===== config.mk =====
export PLATFORM = ihp-sg13g2
export DESIGN_NAME = mano_control_unit
export DESIGN_NICKNAME = d
export VERILOG_FILES = /design/src/rtl/mano_control_unit_pkg.sv /design/src/rtl/mano_seq_counter.sv /design/src/rtl/mano_control_unit.sv
export SDC_FILE = /design/constraint.sdc
export NUM_CORES = 1
export LEC_CHECK = 0
export BUFFER_PORTS_ARGS = -buffer_cell sg13g2_buf_2
export CORE_UTILIZATION = 34
export CTS_BUF_LIST = sg13g2_buf_8
export CTS_CLUSTER_SIZE = 6
export DETAILED_ROUTE_END_ITERATION = 6
export PLACE_DENSITY = 0.57
export SYNTH_ARGS = -nofsm -noshare
export SYNTH_HDL_FRONTEND = slang
export SYNTH_SLANG_ARGS = --single-unit

===== constraint.sdc =====
create_clock -name clk -period 2.8 [get_ports clk]
set_clock_uncertainty 0.05 [all_clocks]
set_input_delay 0.14 -clock clk [delete_from_list [all_inputs] [get_ports clk]]
set_output_delay 0.14 -clock clk [all_outputs]
set_load 0.03 [all_outputs]

===== src/rtl/mano_control_unit_pkg.sv =====
// Shared encodings for the MANO timing-and-control stage: bus sources, ALU ops,
// opcode decode indices and register-reference / I/O micro-op bit positions.
package mano_control_unit_pkg;

  typedef enum logic [2:0] {
    BUS_NONE = 3'd0,
    BUS_AR   = 3'd1,
    BUS_PC   = 3'd2,
    BUS_DR   = 3'd3,
    BUS_AC   = 3'd4,
    BUS_IR   = 3'd5,
    BUS_TR   = 3'd6,
    BUS_MEM  = 3'd7
  } bus_sel_e;

  typedef enum logic [2:0] {
    ALU_AND       = 3'd0,
    ALU_ADD       = 3'd1,
    ALU_PASS_DR   = 3'd2,
    ALU_PASS_INPR = 3'd3,
    ALU_CMA       = 3'd4,
    ALU_SHR       = 3'd5,
    ALU_SHL       = 3'd6
  } alu_op_e;

  // Opcode decode indices D0..D7
  localparam int unsigned D_AND = 0;
  localparam int unsigned D_ADD = 1;
  localparam int unsigned D_LDA = 2;
  localparam int unsigned D_STA = 3;
  localparam int unsigned D_BUN = 4;
  localparam int unsigned D_BSA = 5;
  localparam int unsigned D_ISZ = 6;
  localparam int unsigned D_REG = 7;

  // Register-reference micro-op bits in IR[11:0]
  localparam int unsigned RR_CLA = 11;
  localparam int unsigned RR_CLE = 10;
  localparam int unsigned RR_CMA = 9;
  localparam int unsigned RR_CME = 8;
  localparam int unsigned RR_CIR = 7;
  localparam int unsigned RR_CIL = 6;
  localparam int unsigned RR_INC = 5;
  localparam int unsigned RR_SPA = 4;
  localparam int unsigned RR_SNA = 3;
  localparam int unsigned RR_SZA = 2;
  localparam int unsigned RR_SZE = 1;
  localparam int unsigned RR_HLT = 0;

  // I/O micro-op bits in IR[11:0]
  localparam int unsigned IO_INP = 11;
  localparam int unsigned IO_OUT = 10;
  localparam int unsigned IO_SKI = 9;
  localparam int unsigned IO_SKO = 8;
  localparam int unsigned IO_ION = 7;
  localparam int unsigned IO_IOF = 6;

  // Highest timing state used by legal instruction flow
  localparam int unsigned T_LAST = 6;

endpackage


===== src/rtl/mano_seq_counter.sv =====
// Sequence counter SC with increment/clear (clear wins) and a one-hot Tn decoder.
module mano_seq_counter #(
  parameter int unsigned SC_WIDTH = 4
) (
  input  logic                     clk,
  input  logic                     rst,
  input  logic                     inc,
  input  logic                     clr,
  output logic [2**SC_WIDTH-1:0]   t_c
);

  logic [SC_WIDTH-1:0] sc;

  always_ff @(posedge clk) begin
    if (rst)      sc <= '0;
    else if (clr) sc <= '0;
    else if (inc) sc <= sc + SC_WIDTH'(1);
  end

  // One-hot timing state decode
  always_comb begin
    t_c     = '0;
    t_c[sc] = 1'b1;
  end

endmodule


===== src/rtl/mano_control_unit.sv =====
// MANO CPU timing and control: SC plus I/S/IEN/R flip-flops, decoding IR, Tn and
// status flags into per-register strobes, bus select, ALU op and memory write.
module mano_control_unit
  import mano_control_unit_pkg::*;
#(
  parameter int unsigned SC_WIDTH = 4,
  parameter int unsigned WORD     = 16
) (
  input  logic            clk,
  input  logic            rst,
  input  logic [WORD-1:0] ir,
  input  logic            dr_zero,
  input  logic            ac_zero,
  input  logic            ac_sign,
  input  logic            e_in,
  input  logic            fgi,
  input  logic            fgo,
  output logic            ar_ld,
  output logic            ar_inc,
  output logic            ar_clr,
  output logic            pc_ld,
  output logic            pc_inc,
  output logic            pc_clr,
  output logic            dr_ld,
  output logic            dr_inc,
  output logic            ac_ld,
  output logic            ac_inc,
  output logic            ac_clr,
  output logic            ir_ld,
  output logic            tr_ld,
  output logic            outr_ld,
  output logic            mem_write,
  output logic [2:0]      bus_sel,
  output logic [2:0]      alu_op,
  output logic            e_clr,
  output logic            e_cmp,
  output logic            fgi_clr,
  output logic            fgo_clr,
  output logic            halted
);

  localparam int unsigned NUM_T = 2**SC_WIDTH;

  logic [NUM_T-1:0] t;
  logic [7:0]       d;
  logic [11:0]      b;
  logic s, ien, r, i_ff;
  logic s_next, ien_next, r_next, i_next;
  logic sc_inc, sc_clr, fin, skip, illegal, active;
  logic ac_clr_req, ac_inc_req, ac_ld_req;

  assign d       = 8'(1) << ir[WORD-2:WORD-4];
  assign b       = ir[11:0];
  assign illegal = |t[NUM_T-1:T_LAST+1];
  assign active  = s & ~rst;
  assign halted  = ~s;
  assign sc_inc  = s;
  assign sc_clr  = fin | (s & illegal);

  mano_seq_counter #(.SC_WIDTH(SC_WIDTH)) u_sc (
    .clk (clk),
    .rst (rst),
    .inc (sc_inc),
    .clr (sc_clr),
    .t_c (t)
  );

  always_ff @(posedge clk) begin
    if (rst) begin
      s    <= 1'b1;
      ien  <= 1'b0;
      r    <= 1'b0;
      i_ff <= 1'b0;
    end else begin
      s    <= s_next;
      ien  <= ien_next;
      r    <= r_next;
      i_ff <= i_next;
    end
  end

  // Control decode: fetch/interrupt cycle, then execute phase, then AC arbitration
  always_comb begin
    ar_ld = 1'b0; ar_inc = 1'b0; ar_clr = 1'b0;
    pc_ld = 1'b0; pc_inc = 1'b0; pc_clr = 1'b0;
    dr_ld = 1'b0; dr_inc = 1'b0;
    ir_ld = 1'b0; tr_ld = 1'b0; outr_ld = 1'b0; mem_write = 1'b0;
    e_clr = 1'b0; e_cmp = 1'b0; fgi_clr = 1'b0; fgo_clr = 1'b0;
    bus_sel = BUS_NONE;
    alu_op  = ALU_AND;
    ac_clr_req = 1'b0; ac_inc_req = 1'b0; ac_ld_req = 1'b0;
    skip = 1'b0; fin = 1'b0;
    s_next = s; ien_next = ien; r_next = r; i_next = i_ff;

    if (active) begin
      if (!r) begin
        if (t[0]) begin bus_sel = BUS_PC;  ar_ld = 1'b1; end
        if (t[1]) begin bus_sel = BUS_MEM; ir_ld = 1'b1; pc_inc = 1'b1; end
        if (t[2]) begin bus_sel = BUS_IR;  ar_ld = 1'b1; i_next = ir[WORD-1]; end
      end else begin
        if (t[0]) begin bus_sel = BUS_PC; ar_clr = 1'b1; tr_ld = 1'b1; end
        if (t[1]) begin bus_sel = BUS_TR; mem_write = 1'b1; pc_clr = 1'b1; end
        if (t[2]) begin pc_inc = 1'b1; ien_next = 1'b0; r_next = 1'b0; fin = 1'b1; end
      end

      if (!d[D_REG]) begin
        if (t[3] && i_ff) begin bus_sel = BUS_MEM; ar_ld = 1'b1; end
        if (d[D_AND] || d[D_ADD] || d[D_LDA]) begin
          if (t[4]) begin bus_sel = BUS_MEM; dr_ld = 1'b1; end
          if (t[5]) begin
            ac_ld_req = 1'b1;
            fin       = 1'b1;
            if (d[D_AND])      alu_op = ALU_AND;
            else if (d[D_ADD]) alu_op = ALU_ADD;
            else               alu_op = ALU_PASS_DR;
          end
        end
        if (d[D_STA] && t[4]) begin bus_sel = BUS_AC; mem_write = 1'b1; fin = 1'b1; end
        if (d[D_BUN] && t[4]) begin bus_sel = BUS_AR; pc_ld = 1'b1; fin = 1'b1; end
        if (d[D_BSA]) begin
          if (t[4]) begin bus_sel = BUS_PC; mem_write = 1'b1; ar_inc = 1'b1; end
          if (t[5]) begin bus_sel = BUS_AR; pc_ld = 1'b1; fin = 1'b1; end
        end
        if (d[D_ISZ]) begin
          if (t[4]) begin bus_sel = BUS_MEM; dr_ld = 1'b1; end
          if (t[5]) dr_inc = 1'b1;
          if (t[6]) begin bus_sel = BUS_DR; mem_write = 1'b1; skip = dr_zero; fin = 1'b1; end
        end
      end else if (t[3]) begin
        fin = 1'b1;
        if (!i_ff) begin
          // Later ALU assignments win when several AC-loading micro-ops are selected
          if (b[RR_CLA]) ac_clr_req = 1'b1;
          if (b[RR_CLE]) e_clr = 1'b1;
          if (b[RR_CME]) e_cmp = 1'b1;
          if (b[RR_CIL]) begin ac_ld_req = 1'b1; alu_op = ALU_SHL; end
          if (b[RR_CIR]) begin ac_ld_req = 1'b1; alu_op = ALU_SHR; end
          if (b[RR_CMA]) begin ac_ld_req = 1'b1; alu_op = ALU_CMA; end
          if (b[RR_INC]) ac_inc_req = 1'b1;
          if (b[RR_SPA] && !ac_sign) skip = 1'b1;
          if (b[RR_SNA] &&  ac_sign) skip = 1'b1;
          if (b[RR_SZA] &&  ac_zero) skip = 1'b1;
          if (b[RR_SZE] && !e_in)    skip = 1'b1;
          if (b[RR_HLT]) s_next = 1'b0;
        end else begin
          if (b[IO_INP]) begin ac_ld_req = 1'b1; alu_op = ALU_PASS_INPR; fgi_clr = 1'b1; end
          if (b[IO_OUT]) begin bus_sel = BUS_AC; outr_ld = 1'b1; fgo_clr = 1'b1; end
          if (b[IO_SKI] && fgi) skip = 1'b1;
          if (b[IO_SKO] && fgo) skip = 1'b1;
          if (b[IO_ION]) ien_next = 1'b1;
          if (b[IO_IOF]) ien_next = 1'b0;
        end
      end

      if (ien && (fgi || fgo) && !(t[0] || t[1] || t[2])) r_next = 1'b1;
      if (skip) pc_inc = 1'b1;
    end

    // One AC strobe per cycle: clear over increment over load
    ac_clr = ac_clr_req;
    ac_inc = ac_inc_req & ~ac_clr_req;
    ac_ld  = ac_ld_req & ~ac_clr_req & ~ac_inc_req;
  end

endmodule


; Word-level counts from Yosys, hierarchy flattened
; Cells that the tools add are included.
; W data, S select, Z words.
[word_totals]
word_cells = 193
regBits = 8
inputBits = 24
[classes]
n_lt_le_gt_ge = 2
n_bitwise = 12
n_reduce_logical = 24
add_sub_neg = 1
muxes = 148
n_shift = 1
[ops]
columns = operator, n
row1 = $mux W1, 113
row2 = $mux W3, 28
row3 = $logic_and A1 B1 Y1, 12
row4 = $mux W2, 6
row5 = $reduce_or A9 Y1, 1
row6 = $shl A1 B3 Y8 const A, 1
row7 = $not A1 Y1, 6
row8 = $and A1 B1 Y1, 5
row9 = $logic_or A1 B1 Y1, 5
row10 = $lt A4 B5 Y1 const B, 1
row11 = $reduce_and A5 Y1, 1
row12 = $add A4 B1 Y4 const B, 1
row13 = $demux W1 S4, 1
row14 = $ge A4 B1 Y1 const B, 1
row15 = $logic_not A1 Y1, 3
row16 = $reduce_and A3 Y1, 1
row17 = $reduce_or A2 Y1, 1
row18 = $or A1 B1 Y1, 1

; Logic depth before layout (Yosys ltp)
[depth]
ltp_word = 22
mapped_depth = 7
mapped_depth_nobuf = 5

; By module
; Synthesis repeated with hierarchy kept, for this count alone.
[unflattened]
hier_cells = 179
hier_area_um2 = 2088.2
[modules_own_cells]
columns = mod, instances, cells_per_inst, area_each_um2
row1 = mano_control_unit, 1, 138, 1482.2
row2 = mano_seq_counter, 1, 41, 606.0

; Worst setup path before layout
; OpenSTA, ideal clock, no wires.
[synth_path]
path_kind = reg-to-output
from = register u_sc.sc[2]
to = output outr_ld
path_slack_ns = 1.255
t_arrival_ns = 1.355
path_buffers = 2
stages_incl_launch_ff = 6
required_time_ns = 2.610
path_cell_list = dfrbpq_1 > buf_4 > nor2_2 > nand4_1 > nor4_1 > buf_1
[synth_between]
elab_chain_len = 7
word_cells_on_any_way = 8
[synth_lines]
columns = element, line_no
row1 = from (decl), mano_seq_counter.sv:12  ; logic [SC_WIDTH-1:0] sc;
row2 = from (signal assigned), mano_seq_counter.sv:17  ; else if (inc) sc <= sc + SC_WIDTH'(1);
row3 = $lt A4 B5 Y1 (implied by the code) or $ge A4 B1 Y1 (tied branches), mano_seq_counter.sv:23  ; t_c[sc] = 1'b1;
row4 = $logic_and A1 B1 Y1 (implied by the code), mano_seq_counter.sv:23
row5 = $mux W1 (implied by the code), mano_seq_counter.sv:23
row6 = $demux W1 S4 (*), mano_seq_counter.sv:23
row7 = $mux W1 (*) (3 in series), n/a
row8 = to (decl), mano_control_unit.sv:31  ; output logic outr_ld,
; Every way passes the cells marked *; elsewhere a longest branch is shown, timed or not.

; Worst setup path after layout
[layout_path]
from = register u_sc.sc[1]
to = output ac_ld
[layout_between]
elab_chain_len = 10
word_cells_on_any_way = 20
[layout_lines]
columns = element, line_no
row1 = $lt A4 B5 Y1 (implied by the code) or $ge A4 B1 Y1 (tied branches), mano_seq_counter.sv:23
row2 = $logic_and A1 B1 Y1 (implied by the code), mano_seq_counter.sv:23
row3 = $mux W1 (implied by the code), mano_seq_counter.sv:23
row4 = $demux W1 S4 (*), mano_seq_counter.sv:23
row5 = "$mux W1, on equally long branches", "mano_control_unit.sv:110, mano_control_unit.sv:129"
row6 = "$mux W1, on equally long branches", "mano_control_unit.sv:108, mano_control_unit.sv:106"
row7 = "$mux W1, on equally long branches", "mano_control_unit.sv:106, mano_control_unit.sv:95"
row8 = $mux W1 or $not A1 Y1 (tied branches), "mano_control_unit.sv:95, mano_control_unit.sv:162"
row9 = $and A1 B1 Y1, mano_control_unit.sv:162  ; ac_ld = ac_ld_req & ~ac_clr_req & ~ac_inc_req;
row10 = $and A1 B1 Y1 (*), mano_control_unit.sv:162
row11 = to (decl), mano_control_unit.sv:26  ; output logic ac_ld,
; Marked as above.

==> summary.txt <==
GRT
  • Initial antenna violation count: 0
  • Largest net degree at the start of global routing: 9
  • Global route overflow: 0
  • Vias in the first global route: 1473
  • All-Layer GR Usage: 5.936%
  • First-pass GRT wire length: 8589 µm

Critical path
  • Critical path type: flop to output port
  • Critical path cell sequence: buf_1 -> nand2b_1 -> nor3_1 -> nor2b_2 -> o21ai_1 -> a21oi_1 -> buf_2
  • Startpoint Class: flop
  • Crit path DAT: 1.37 ns
  • CP peak stage delay: roughly 0.24 ns
  • Crit end category: output port
  • CP max FO: 8
  • Critical path required time: 2.61 ns
  • Crit-path slowest cell: dfrbpq_1

Yosys
  • Netlist Area Pre-Place: 2058 µm²
  • Synth cell types: 33
  • Synth Warn #: 1
  • Yosys top cell area share: 19.05%
  • Gate Count Post-Synth: about 180
  • Synthesis-stage register bit count: 8
  • Synth top cells by count: 16 x a21oi_1, 16 x nor2_1, 15 x o21ai_1
  • Syn_area_per_cell: 11.31 µm²
  • Synth area leaders: dfrbpq_1 19%, a21oi_1 7.1%, o21ai_1 6.6%
  • Synth Flop Type: dfrbpq_1
  • Area leader, netlist: dfrbpq_1
  • Post-synthesis sequential area ratio: 19.05%

Die
  • Ports: 50
  • Core area: 5842 µm²
  • Die Width: approximately 110 µm
  • Num tapcells: 0
  • Die ar.: 12720 µm²
  • Starting Density: 35.22%
  • DIE HEIGHT: 112.8 µm
  • Site Rows: 20

Clocking
  • Worst-path clk slew: 0.02 ns
  • Post-CTS resize count: 0
  • CTS Buf Count: 3
  • Skew-Pair Late Insertion Delay: approximately 0.12 ns
  • Clock Tree Buf Depth: 2
  • Clk sink count: 8
  • TritonCTS clock tree: built
  • # H-tree levels: 1
  • CTS root buf: buf_8
  • Hold-fix buffers at CTS: 0
  • Post CTS Setup Buffer Count: 0

Final layout
  • Finished Core Util: 43.88%
  • Area grow syn2layout: 24.60%
  • Final Net Count: 265
  • Share of layout cells above drive strength 1: between 20% and 30%
  • Non-filler cells, final: roughly 240
  • Antenna fix cells: 0
  • Finished Cell Area: 2564 µm²

Power
  • Pleak: 207.7 nW
  • Switch Pwr: around 96 µW
  • Pwr dens: 145.8 nW/µm²
  • Sw Ratio: 25.72%
  • Power share of the combinational group: 27.2%
  • Clk pwr share: between 20% and 30%
  • Reg power frac: 43.7%
  • Internal cell power: approximately 280 µW
  • VDD IR max: 1.848 mV

Status
  • Run status: finished, final reports clean

Flow run
  • Maxcap violations: 0

STA
  • Fmax: 0.6426 GHz
  • Slew margin rel.: 85.63%
  • Pins Over Slew Limit: 0
  • Min cycle time layout: roughly 1.6 ns
  • Worst Max-Slew Pin Slew: around 0.36 ns
  • RSZ-0062 raised after global routing: false
  • Crit share post-route: a little under three fifths
  • Pins over their fanout limit: 0
  • TNS Setup: 0 ns
  • Setup Viol. Count Final: 0
  • Fin. Hold Viols: 0

Route
  • TritonRoute pass-1 iters: 4
  • Routed wl Metal4: 77 µm
  • Via density: 6.008
  • DRT Wirelength: between 5000 and 6000 µm
  • Remaining DRCs: 0
  • DRT iter0 DRCs: 90
  • Post-detailed-route wirelength per cell: 23.04 µm
  • Metal2 wire length: 2916 µm
  • Post-route ant nets: 0
  • Metal3 WL: 2512 µm
  • Vias: 1436

Placed design
  • Port Buf Inserts: 49
  • Gpl congestion: 0.4631
  • Dpl hpwl: 4661 µm
  • Placed Area: ~2500 µm²
  • Post-Place Cells: 236

Min path
  • Worst min path class: primary input to flop
-- cells in the final DEF (no fill, tap or decap), drive strengths merged, types with 4 or more instances in the layout --
cell    synthesis  final
dfrbpq          8      8
nand2b          8      8
a22oi           6      6
nand3           6      6
nor4           10     10
nor3           17     17
inv            10     10
nor2           18     18
a21oi          16     16
tiehi           1      8
or2             6      6
and2            8      8
buf            16     66
a221oi          4      4
o21ai          15     15
nor2b          11     11
nand2           8      8
-- worst paths after layout --
kind	startpoint	end	slack, ns	cells after the start
setup / recovery	u_sc.sc[1]$_SDFFE_PP0P_	ac_ld	1.24	7
hold / removal	ir[15]	i_ff$_SDFFE_PP0P_	0.22	3
setup reg to reg	u_sc.sc[1]$_SDFFE_PP0P_	i_ff$_SDFFE_PP0P_	1.52	5
hold reg to reg	ien$_SDFFE_PP0P_	ien$_SDFFE_PP0P_	0.25	2
-- layer usage --
metal	GRT usage, %	share of wire [%]	vias to the layer above
Metal5	0	0	-
Metal1	-	-	754
Metal2	15.32	53	665
Metal4	0	1.4	0
Metal3	9.180	46	17
-- kinds of logic after synthesis --
| family | count (synthesis) | synth area share [%] |
|---|---|---|
| compound gates | 44 | 21.51 |
| buf+inv | 26 | 10.49 |
| mux | 1 | 0.8819 |
| simple gates | 101 | 47.01 |
| flops | 8 | 19.05 |
| xor+xnor | 1 | 0.7055 |
| other cells | 1 | 0.3528 |
-- power by group through the flow --
stage	clock (mW)	combinational (mW)	sequential, mW
after floorplan	0	0.0728	0.161
after global placement	0	0.102	0.165
after detailed placement	0	0.101	0.165
after CTS	0.109	0.102	0.163
after global routing	0.116	0.113	0.164
final	0.108	0.102	0.163
-- sequential cells by signal (all words and copies together) (netlist names) --
register,count
i_ff,1
r,1
u_sc.sc,4
s,1
ien,1
-- layout make-up --
class	count	area, µm²
Tie cell	8	58.06
Sequential cell	8	391.9
Inverter	10	54.43
Timing Repair Buffer	63	546.1
Fill cell	418	3279
Multi-Input combinational cell	147	1442
Clock buffer	3	70.76
-- per-stage QoR --
stage	worst slack [ns]	hold slack [ns]	power (mW)
2_1_floorplan	1.255	0.1427	0.2333
3_3_place_gp	1.345	0.2583	0.2669
3_5_place_dp	1.293	0.2410	0.2660
4_1_cts	1.252	0.2210	0.3747
5_1_grt	1.082	0.2331	0.3935
6_report	1.244	0.2248	0.3737
-- critical path: cells and delay by family (launching register included) --
family | cells | cell delay, ns
AND/OR/NAND/NOR | 3 | 0.55
buffers and inverters | 2 | 0.28
flip-flops | 1 | 0.24
AO/OA/AOI/OAI | 2 | 0.16
Power figures use the tool's default switching activity.
